[config.mk]
export PLATFORM = ihp-sg13g2
export DESIGN_NAME = lsu_ctrl
export DESIGN_NICKNAME = d
export VERILOG_FILES = /design/src/rtl/lsu_ctrl.sv
export SDC_FILE = /design/constraint.sdc
export NUM_CORES = 1
export LEC_CHECK = 0
export BUFFER_PORTS_ARGS = -buffer_cell sg13g2_buf_2
export CAP_MARGIN = 25
export CORE_ASPECT_RATIO = 1.75
export CORE_MARGIN = 22
export CORE_UTILIZATION = 45
export DETAILED_ROUTE_END_ITERATION = 8
export PLACE_DENSITY = 0.71
export RECOVER_POWER = 100
export REMOVE_ABC_BUFFERS = 1
export SYNTH_ARGS = -nofsm -noshare
export SYNTH_HDL_FRONTEND = slang
export SYNTH_SLANG_ARGS = --single-unit
export TNS_END_PERCENT = 30
[constraint.sdc]
create_clock -name clk -period 1.64 [get_ports clk]
set_clock_uncertainty 0.05 [all_clocks]
set_input_delay 0.164 -clock clk [delete_from_list [all_inputs] [get_ports clk]]
set_output_delay 0.164 -clock clk [all_outputs]
set_load 0.1 [all_outputs]
[src/rtl/lsu_ctrl.sv]
// Load/store controller between the MEM stage and the data-memory port.
// One access at a time: alignment check, doubleword-aligned masked request,
// then sign/zero-extended load data or a store completion to the pipeline.
//
// state | meaning
// IDLE  | ready for a new request
// REQ   | mem_ce high, request held until mem_gnt
// WAIT  | request granted, waiting for mem_rvalid
// RESP  | result (or misalign fault) presented until out_ready
module lsu_ctrl (
   input  logic        clk,
   input  logic        rst,
   input  logic        in_valid,
   output logic        in_ready,
   input  logic        in_we,
   input  logic [1:0]  in_size,
   input  logic        in_unsigned,
   input  logic [63:0] in_addr,
   input  logic [63:0] in_wdata,
   output logic        out_valid,
   input  logic        out_ready,
   output logic [63:0] out_rdata,
   output logic        out_misalign,
   output logic        mem_ce,
   output logic        mem_we,
   output logic [63:0] mem_addr,
   output logic [63:0] mem_wdata,
   output logic [7:0]  mem_wmask,
   input  logic        mem_gnt,
   input  logic        mem_rvalid,
   input  logic [63:0] mem_rdata
);

   typedef enum logic [1:0] {IDLE, REQ, WAIT, RESP} state_t;

   state_t      state, state_nxt;
   logic        we_q, uns_q, misalign_q;
   logic [1:0]  size_q;
   logic [2:0]  off_q;
   logic [63:0] addr_q, wdata_q, rdata_q;
   logic [7:0]  wmask_q;

   logic        misalign;
   logic [7:0]  mask_base;
   logic [63:0] shifted, ext;

   // Alignment check and byte-lane mask for the incoming request
   always_comb begin
      misalign  = 1'b0;
      mask_base = 8'h01;
      case (in_size)
         2'd0: begin misalign = 1'b0;             mask_base = 8'h01; end
         2'd1: begin misalign = in_addr[0];       mask_base = 8'h03; end
         2'd2: begin misalign = |in_addr[1:0];    mask_base = 8'h0F; end
         default: begin misalign = |in_addr[2:0]; mask_base = 8'hFF; end
      endcase
   end

   // Load data: move the addressed lane down, then extend to 64 bits
   always_comb begin
      shifted = mem_rdata >> {off_q, 3'b000};
      ext     = shifted;
      case (size_q)
         2'd0: ext = uns_q ? {56'd0, shifted[7:0]}  : {{56{shifted[7]}},  shifted[7:0]};
         2'd1: ext = uns_q ? {48'd0, shifted[15:0]} : {{48{shifted[15]}}, shifted[15:0]};
         2'd2: ext = uns_q ? {32'd0, shifted[31:0]} : {{32{shifted[31]}}, shifted[31:0]};
         default: ext = shifted;
      endcase
   end

   // State register
   always_ff @(posedge clk) begin
      if (rst) state <= IDLE;
      else     state <= state_nxt;
   end

   // Next-state logic
   always_comb begin
      state_nxt = state;
      case (state)
         IDLE: if (in_valid) state_nxt = misalign ? RESP : REQ;
         REQ:  if (mem_gnt) state_nxt = WAIT;
         WAIT: if (mem_rvalid) state_nxt = RESP;
         RESP: if (out_ready) state_nxt = IDLE;
         default: state_nxt = IDLE;
      endcase
   end

   // Outputs decoded from the state register and latched request fields
   always_comb begin
      in_ready     = (state == IDLE);
      mem_ce       = (state == REQ);
      mem_we       = (state == REQ) && we_q;
      out_valid    = (state == RESP);
      out_misalign = (state == RESP) && misalign_q;
      out_rdata    = rdata_q;
      mem_addr     = addr_q;
      mem_wdata    = wdata_q;
      mem_wmask    = wmask_q;
   end

   // Request capture on accept, load data capture on the memory response
   always_ff @(posedge clk) begin
      if (rst) begin
         we_q       <= 1'b0;
         uns_q      <= 1'b0;
         misalign_q <= 1'b0;
         size_q     <= 2'd0;
         off_q      <= 3'd0;
         addr_q     <= 64'd0;
         wdata_q    <= 64'd0;
         wmask_q    <= 8'd0;
         rdata_q    <= 64'd0;
      end else if (state == IDLE && in_valid) begin
         we_q       <= in_we;
         uns_q      <= in_unsigned;
         misalign_q <= misalign;
         size_q     <= in_size;
         off_q      <= in_addr[2:0];
         addr_q     <= {in_addr[63:3], 3'b000};
         wdata_q    <= in_wdata << {in_addr[2:0], 3'b000};
         wmask_q    <= in_we ? (mask_base << in_addr[2:0]) : 8'd0;
         rdata_q    <= 64'd0;
      end else if (state == WAIT && mem_rvalid && !we_q) begin
         rdata_q    <= ext;
      end
   end

endmodule

==> impl_metrics.tcl, run 1 <==
set metrics [dict create \
    fin_ws_ns 0.104 \
    ys_warn_count 1 \
    whs_endpoint "mem_addr[52]" \
    status "finished clean" \
    drt_iter0_markers 767 \
    hold_path.class "in2reg" \
    clock-sinks 207 \
    die_x_microns 210 \
    drt-total-wl_microns 64600 \
    io_buffers 403 \
    drtPass1Iterations 5 \
    cts_tree "built" \
    drive_above_1_share_pct 14.0 \
    power_density_nw_per_um2 552 \
    die_h_microns 335 \
    grt_max_degree 9 \
    final_cell_area_sq_um 28300 \
    grt_pass1_vias 11800 \
    required_ns 1.72 \
    setup.worst_path.start_class "register" \
    clk_latency_ns 0.25 \
    worstSetupPathType "reg2reg" \
    drc 0 \
    ir_drop_v 0.0104 \
    dpl_cell_area_sq_um 27200 \
    maxUsedRoutingLayer "Metal4" \
    fin_crit_ns 1.54 \
    tns_ns 0 \
    arrival_ns 1.61 \
    route.metal4.wl_microns 3260 \
    worstMarginPinSlew_ns 0.511 \
    wl_per_cell_microns 32.5 \
    overflow 0 \
    cts_max_level 2 \
    cts_setup_buffers 0 \
    synth_seq_area_share_pct 46.6 \
    num_rows 76 \
    route.layer.metal2.wl_microns 32900 \
    fmax_ghz 0.651 \
    rrSetupSlack_ns 0.10 \
    leakagePower_uw 1.34 \
    tapcell.inserted 0 \
    r2r-end "out_rdata[12]" \
    synth_flop_cell "dfrbpq_1" \
    r2r-start "off_q[1]" \
    drv_fanout 0 \
    via_count 11800 \
    maxCapViolCount 0 \
    dp_slack_ns -0.000698 \
    grt_setup_unrepaired "false" \
    yosys.cell_types.count 32 \
    ant_nets 0 \
    die_area_sq_um 70400 \
    dp.cells 1950 \
    syn-mean-instance-area_sq_um 17.1 \
    synthesis.area_sq_um 21700 \
    crit_path_end_kind "register" \
    setup_violations 0 \
    clock_path_buffers 3 \
    path_max_fanout 8 \
    timing.reg2reg.worst_path_depth 9 \
    drv_slew 0 \
    wl_metal3_microns 28500 \
    dp_hpwl_microns 55100 \
    fin_crit_sh_pct 93.6 \
    io_pins 407 \
    grtUsageTotal_pct 11.9 \
    hold_viol_final 0 \
    syn_inst 1273 \
    place_congestion 0.639 \
    cts-root-buf "buf_16" \
    grt_pass1_wl_microns 93000 \
    numCtsBuffers 31 \
    coreArea_sq_um 47700 \
    antennaDiodeCount 0 \
    hp-start "in_addr[52]" \
    ys_ff_latch 207 \
    whs_ns 0.0369 \
    viasPerCell 5.95 \
    syn_to_final_growth_pct 30.2 \
    clkTransAtPathRegs_ns 0.03 \
    fin_cells 1987 \
    fillers 2729 \
    nNetsFinal 2188 \
    start_util_pct 45.6 \
    holdPathStages 3 \
    antenna_found_initial 0 \
    slew_headroom_pct 79.6 \
]
-- state kept, by name, indices dropped and copies added, names as in the netlist, 2 cells and up --
register   count
mem_wdata     64
state          2
out_rdata     64
size_q         2
off_q          3
mem_wmask      8
mem_addr      61
-- kinds of logic after synthesis --
kind of cell	after synthesis	synth area share, %
mux	157	16.0
other cells	2	0.0667
buf+inv	162	6.46
flops	207	46.6
simple gates	415	15.2
compound gates	330	15.6
-- per-stage QoR --
stage	total power, uW	utilization [%]
2_1_floorplan	10100	-
3_3_place_gp	11300	57.1
3_5_place_dp	11300	57.1
4_1_cts	15800	60.2
5_1_grt	16100	59.3
6_report	15600	59.3
-- how the worst max path moves through the flow --
stage,start,end,slack [ns],cells after the start
after floorplan,state[1],mem_wdata[0],-2.63,5
after global placement,off_q[1],out_rdata[12],0.03,9
after detailed placement,off_q[1],out_rdata[12],-0.0007,9
after CTS,off_q[1],out_rdata[62],0.04,6
after global routing,off_q[2],out_rdata[37],0.006,8
final,off_q[1],out_rdata[12],0.10,9
-- cell usage in the layout (no fill, tap or decap), types with 3 or more instances in the layout --
master	instances
buf_1	367
buf_2	218
nand2_1	217
tiehi	207
dfrbpq_1	206
a21oi_1	134
mux2_1	125
o21ai_1	116
nor2_1	74
nor3_1	47
inv_1	40
buf_16	33
mux4_1	32
a221oi_1	31
and2_1	29
a22oi_1	29
a21oi_2	16
nor2b_1	13
or2_1	11
nand3b_1	9
a21o_1	4
buf_4	4
and3_1	3
tielo	3
dlygate4sd3_1	3
buf_8	3
-- cell usage after synthesis (3+ instances only) --
library cell,instances,share of area (%)
nor3_1,47,2.0
or2_1,11,0.46
buf_4,8,0.53
mux2_1,125,10
a22oi_1,29,1.4
a21oi_1,120,5.0
and3_1,3,0.18
nor2b_1,13,0.54
nand2_1,217,7.2
dfrbpq_1,207,47
buf_1,78,2.6
o21ai_1,116,4.8
nor2_1,74,2.5
nand3b_1,9,0.53
buf_2,31,1.3
and2_1,29,1.2
mux4_1,32,5.6
a21o_1,4,0.23
buf_16,4,0.83
inv_1,39,0.98
a221oi_1,31,2.1
a21oi_2,30,2.0
-- where the power goes --
part	switching, uW	internal (uW)
combinational	2650	963
sequential	165	7390
clock	1530	2930
total	4340	11300
-- routing by layer --
metal | track usage (%) | up-vias
Metal5 | 0 | -
Metal4 | 0.662 | 0
Metal3 | 18.0 | 368
Metal2 | 30.4 | 5579
Metal1 | - | 5880
-- area by class of cell --
type	count	area [sq um]	area share [%]
Timing Repair Buffer	595	4820	17.0
Inverter	39	212	0.750
Tie cell	210	1520	5.38
Sequential cell	207	10100	35.8
Multi-Input combinational cell	902	10100	35.7
Clock buffer	33	1500	5.29
Clock inverter	1	5.44	0.0192
-- worst max-delay path, cell delays in order, from the launching register on --
cell and delay [ns]:
dfrbpq_2 0.23, buf_1 0.12, buf_2 0.15, buf_1 0.18
buf_2 0.18, mux4_1 0.26, nand2_1 0.05, o21ai_1 0.05
a21oi_1 0.09, nor2_1 0.05
-- timing repair --
item	4_1_cts	5_1_grt
hold endpoints to repair	0	3
hold buffers	0	3
gates resized for setup	1	4
endpoints found under the setup margin	1	27
Note: power is estimated with default switching activity, not from simulation.
==> inputs of run 2 (changes only) <==
==> constraint.sdc (replaced) <==
create_clock -name clk -period 1.5 [get_ports clk]
set_clock_uncertainty 0.05 [all_clocks]
set_input_delay 0.15 -clock clk [delete_from_list [all_inputs] [get_ports clk]]
set_output_delay 0.15 -clock clk [all_outputs]
set_load 0.05 [all_outputs]
==> impl_metrics.tcl, run 2 (synthesized netlist as in run 1, its figures left out) <==
set metrics [dict create \
    max_stage_delay_ns 0.29 \
    critical-path-top-delay-family "buffers and inverters" \
    tapcell.inserted 0 \
    grtUsageTotal_pct 12.2 \
    cp_cell_sequence "buf_2, inv_1, buf_2, buf_1, nand2_1, o21ai_1, a221oi_1, a21oi_1" \
    overflow 0 \
    route.metal4.wl_microns 3870 \
    required_ns 1.57 \
    die_x_microns 210 \
    hold_viol_final 0 \
    power.switching_uw 4020 \
    cts_max_level 2 \
    crit_top_cell "buf_2" \
    route.layer.metal2.wl_microns 33300 \
    totalPowerFinal_uw 16500 \
    whs_ns 0.0259 \
    drive_above_1_share_pct 15.7 \
    maxCapViolCount 0 \
    clock-sinks 207 \
    dp_hpwl_microns 55400 \
    layout_commonest_cell "buf_1" \
    r2r-start "off_q[1]" \
    grt_max_degree 9 \
    antennaDiodeCount 0 \
    clk_latency_ns 0.25 \
    arrival_ns 1.54 \
    crit_buf_inv 4 \
    hold_path.class "in2reg" \
    hp-start "in_addr[36]" \
    fin_ws_ns 0.0345 \
    p_comb_share_pct 20.3 \
    fillers 2631 \
    wl_per_cell_microns 32.5 \
    place_congestion 0.633 \
    fmax_ghz 0.682 \
    viasPerCell 5.97 \
    clock_path_buffers 3 \
    die_h_microns 335 \
    wl_metal3_microns 28800 \
    ir_drop_v 0.00759 \
    nNetsFinal 2232 \
    swShare_pct 24.4 \
    start_util_pct 45.6 \
    via_count 12100 \
    grt_setup_unrepaired "true" \
    layout_common_cells "351 x buf_1, 238 x buf_2, 217 x nand2_1, 207 x tiehi, 206 x dfrbpq_1" \
    drt-total-wl_microns 66000 \
    syn_to_final_growth_pct 34.1 \
    drv_fanout 0 \
    io_buffers 403 \
    fin_crit_sh_pct 97.7 \
    p_seq_share_pct 50.1 \
    pwr-share-clk_pct 29.6 \
    drv_slew 0 \
    antenna_found_initial 0 \
    setup.worst_path.start_class "register" \
    internal_power_uw 12400 \
    numCtsBuffers 31 \
    worstSetupPathType "reg2reg" \
    setup_violations 0 \
    coreArea_sq_um 47700 \
    path_max_fanout 8 \
    leakagePower_uw 1.32 \
    drt_iter0_markers 902 \
    cts-root-buf "buf_16" \
    slew_headroom_pct 87.0 \
    io_pins 407 \
    dp_slack_ns -0.00472 \
    worstSetupStartpoint "off_q[1]" \
    clkTransAtPathRegs_ns 0.02 \
    ant_nets 0 \
    cts_tree "built" \
    num_rows 76 \
    crit_path_end_kind "register" \
    die_area_sq_um 70400 \
    drtPass1Iterations 5 \
    cp_slowest_cell "a221oi_1" \
    grt_pass1_wl_microns 95400 \
    power_density_nw_per_um2 565 \
    grt_pass1_vias 12200 \
    status "finished clean" \
    worstMarginPinSlew_ns 0.327 \
    drc 0 \
    fin_crit_ns 1.47 \
]
run 2: final cells by class:
type                       instances  area (sq um)  share of cell area [%]
tie                              210          1520                    5.23
sequential                       207         10100                    34.8
clock buffer                      33          1500                    5.13
timing repair buffer             639          5610                    19.3
inverter                          39           212                   0.728
multi-input combinational        902         10200                    34.8
clock inverter                     1          5.44                  0.0187
run 2: metal layers:
metal,share of wire (%),GRT usage [%]
Metal2,51,30.4
Metal3,44,18.5
Metal4,5.9,1.17
Metal5,0.0045,0
run 2: timing repair:
action | 4_1_cts | 5_1_grt
endpoints found under the hold margin | 26 | 4
gates resized for setup | 1 | 10
hold buffers | 26 | 4
setup buffers | 0 | 10
gates cloned | 0 | 0
pin swaps | 0 | 2
setup endpoints to repair | 12 | 38
run 2: stage by stage:
stage	instance area, sq um	setup TNS (ns)	std cells	util, %
after floorplan	22100	-336.91	1358	-
after global placement	27500	0	1957	57.6
after detailed placement	27500	-0.00930	1957	57.6
after CTS	29400	0	2017	61.7
after global routing	29200	-0.227	2031	61.1
final	29200	0	2031	61.1
run 2: worst paths after layout:
path / endpoint / slack (ns) / cells after the start
worst min-delay path: mem_addr[36] / 0.03 / 3
worst max-delay path: out_rdata[27] / 0.03 / 8
worst min register to register: mem_wdata[23] / 0.23 / 2
worst max register to register: out_rdata[27] / 0.03 / 8
run 2: worst reg2reg max path: stages (launching register included):
cell	delay, ns
dfrbpq_2	0.23
buf_2	0.15
inv_1	0.12
buf_2	0.16
buf_1	0.11
nand2_1	0.04
o21ai_1	0.06
a221oi_1	0.29
a21oi_1	0.13
run 2: power by group through the flow:
stage	Sequential [uW]	Clock [uW]	Combinational (uW)
5_1_grt	8280	5130	3570
6_report	8250	4880	3330
3_3_place_gp	8300	0	3300
4_1_cts	8250	4930	3390
3_5_place_dp	8310	0	3340
2_1_floorplan	8980	0	1330
==> inputs of run 3 (changes only) <==
--- a/constraint.sdc
+++ b/constraint.sdc
@@ -3,3 +3,3 @@
 set_input_delay 0.15 -clock clk [delete_from_list [all_inputs] [get_ports clk]]
 set_output_delay 0.15 -clock clk [all_outputs]
-set_load 0.05 [all_outputs]
+set_load 0.01 [all_outputs]
==> impl_metrics.tcl, run 3 (synthesized netlist as in run 1, its figures left out) <==
set metrics [dict create \
    layout_commonest_cell "buf_1" \
    drv_slew 0 \
    drt-total-wl_microns 66000 \
    antenna_found_initial 0 \
    leakagePower_uw 1.32 \
    crit_path_end_kind "register" \
    numCtsBuffers 31 \
    grt_max_degree 9 \
    worstMarginPinSlew_ns 0.327 \
    r2r-end "out_rdata[27]" \
    path_max_fanout 8 \
    r2r-start "off_q[1]" \
    drive_above_1_share_pct 15.8 \
    slew_headroom_pct 87.0 \
    worstSetupPathType "reg2reg" \
    via_count 12100 \
    grtUsageTotal_pct 12.2 \
    io_buffers 403 \
    grt_pass1_wl_microns 95400 \
    grt_setup_unrepaired "true" \
    ir_drop_v 0.00758 \
    rrSetupSlack_ns 0.03 \
    clkTransAtPathRegs_ns 0.02 \
    layout_common_cells "350 x buf_1, 239 x buf_2, 217 x nand2_1, 207 x tiehi, 206 x dfrbpq_1" \
    fin_ws_ns 0.0346 \
    required_ns 1.57 \
    coreArea_sq_um 47700 \
    drv_fanout 0 \
    whs_endpoint "mem_addr[36]" \
    tns_ns 0 \
    nNetsFinal 2232 \
    hold_path.class "in2reg" \
    status "finished clean" \
    viasPerCell 5.97 \
    fin_crit_ns 1.47 \
    dpl_cell_area_sq_um 27500 \
    die_h_microns 335 \
    clock-sinks 207 \
    wl_per_cell_microns 32.5 \
    final_core_util_pct 61.1 \
    grt_pass1_vias 12200 \
    cts-root-buf "buf_16" \
    die_area_sq_um 70400 \
    die_x_microns 210 \
    setup_violations 0 \
    drt_iter0_markers 904 \
    place_congestion 0.633 \
    io_pins 407 \
    num_rows 76 \
    dp_slack_ns -0.00472 \
    drtPass1Iterations 5 \
    cts_tree "built" \
    maxCapViolCount 0 \
    hold_viol_final 0 \
    hp-start "in_addr[36]" \
    setup.worst_path.start_class "register" \
    ant_nets 0 \
    whs_ns 0.0259 \
    holdPathStages 3 \
    syn_to_final_growth_pct 34.1 \
    overflow 0 \
    clock_path_buffers 3 \
    timing.reg2reg.worst_path_depth 8 \
    arrival_ns 1.54 \
    tapcell.inserted 0 \
    final_cell_area_sq_um 29200 \
    drc 0 \
    dp_hpwl_microns 55400 \
    fmax_ghz 0.682 \
    cts_max_level 2 \
    power_density_nw_per_um2 543 \
    fin_crit_sh_pct 97.7 \
    clk_latency_ns 0.25 \
    antennaDiodeCount 0 \
    start_util_pct 45.6 \
]
run 3: cell types whose count changed in the layout (fill, tap and decap cells not counted):
cell	change
buf_1	-1
buf_2	+1
run 3: through the flow:
step | instances | total power, uW
finish | 2031 | 15800
global route | 2031 | 16400
CTS | 2017 | 15900
detailed placement | 1957 | 11000
global placement | 1957 | 11000
floorplan | 1358 | 9690
run 3: where the power goes:
part	internal (uW)	total [uW]	switching (uW)
clock network	3200	4880	1680
registers	8080	8250	168
logic	1160	2720	1560
run 3: worst max-delay path by stage:
| stage | startpoint | to | slack [ns] | depth (start not counted) |
|---|---|---|---|---|
| after floorplan | state[1] | we_q | -2.20 | 4 |
| after global placement | off_q[1] | out_rdata[34] | 0.05 | 7 |
| after detailed placement | off_q[1] | out_rdata[41] | -0.005 | 7 |
| after CTS | off_q[1] | out_rdata[41] | 0.05 | 7 |
| after global routing | off_q[1] | out_rdata[42] | -0.02 | 7 |
| final | off_q[1] | out_rdata[27] | 0.03 | 8 |
run 3: repair_timing:
action | 4_1_cts | 5_1_grt
hold endpoints to repair | 26 | 4
setup buffers | 0 | 10
hold buffers | 26 | 4
gates cloned | 0 | 0
gates resized for setup | 1 | 10
pin swaps | 0 | 2
setup endpoints to repair | 12 | 38
run 3: critical path, stage by stage, from the launching register on:
cell,delay [ns]
dfrbpq_2,0.23
buf_2,0.15
inv_1,0.12
buf_2,0.16
buf_1,0.10
nand2_1,0.04
o21ai_1,0.06
a221oi_1,0.29
a21oi_1,0.13
run 3: final cells by class:
cell class	instances	area, sq um
inverters	39	212
tie cells	210	1520
clock buffers	33	1500
clock inverters	1	5.44
flip-flops and latches	207	10100
repair buffers	639	5620
fillers	2630	18600
multi-input cells	902	10200
run 3: routing by layer:
| metal | routed length [microns] | global-route usage (%) | share of wire [%] |
|---|---|---|---|
| Metal2 | 33300 | 30.4 | 51 |
| Metal5 | 3 | 0 | 0.0045 |
| Metal3 | 28700 | 18.5 | 44 |
| Metal4 | 3890 | 1.17 | 5.9 |
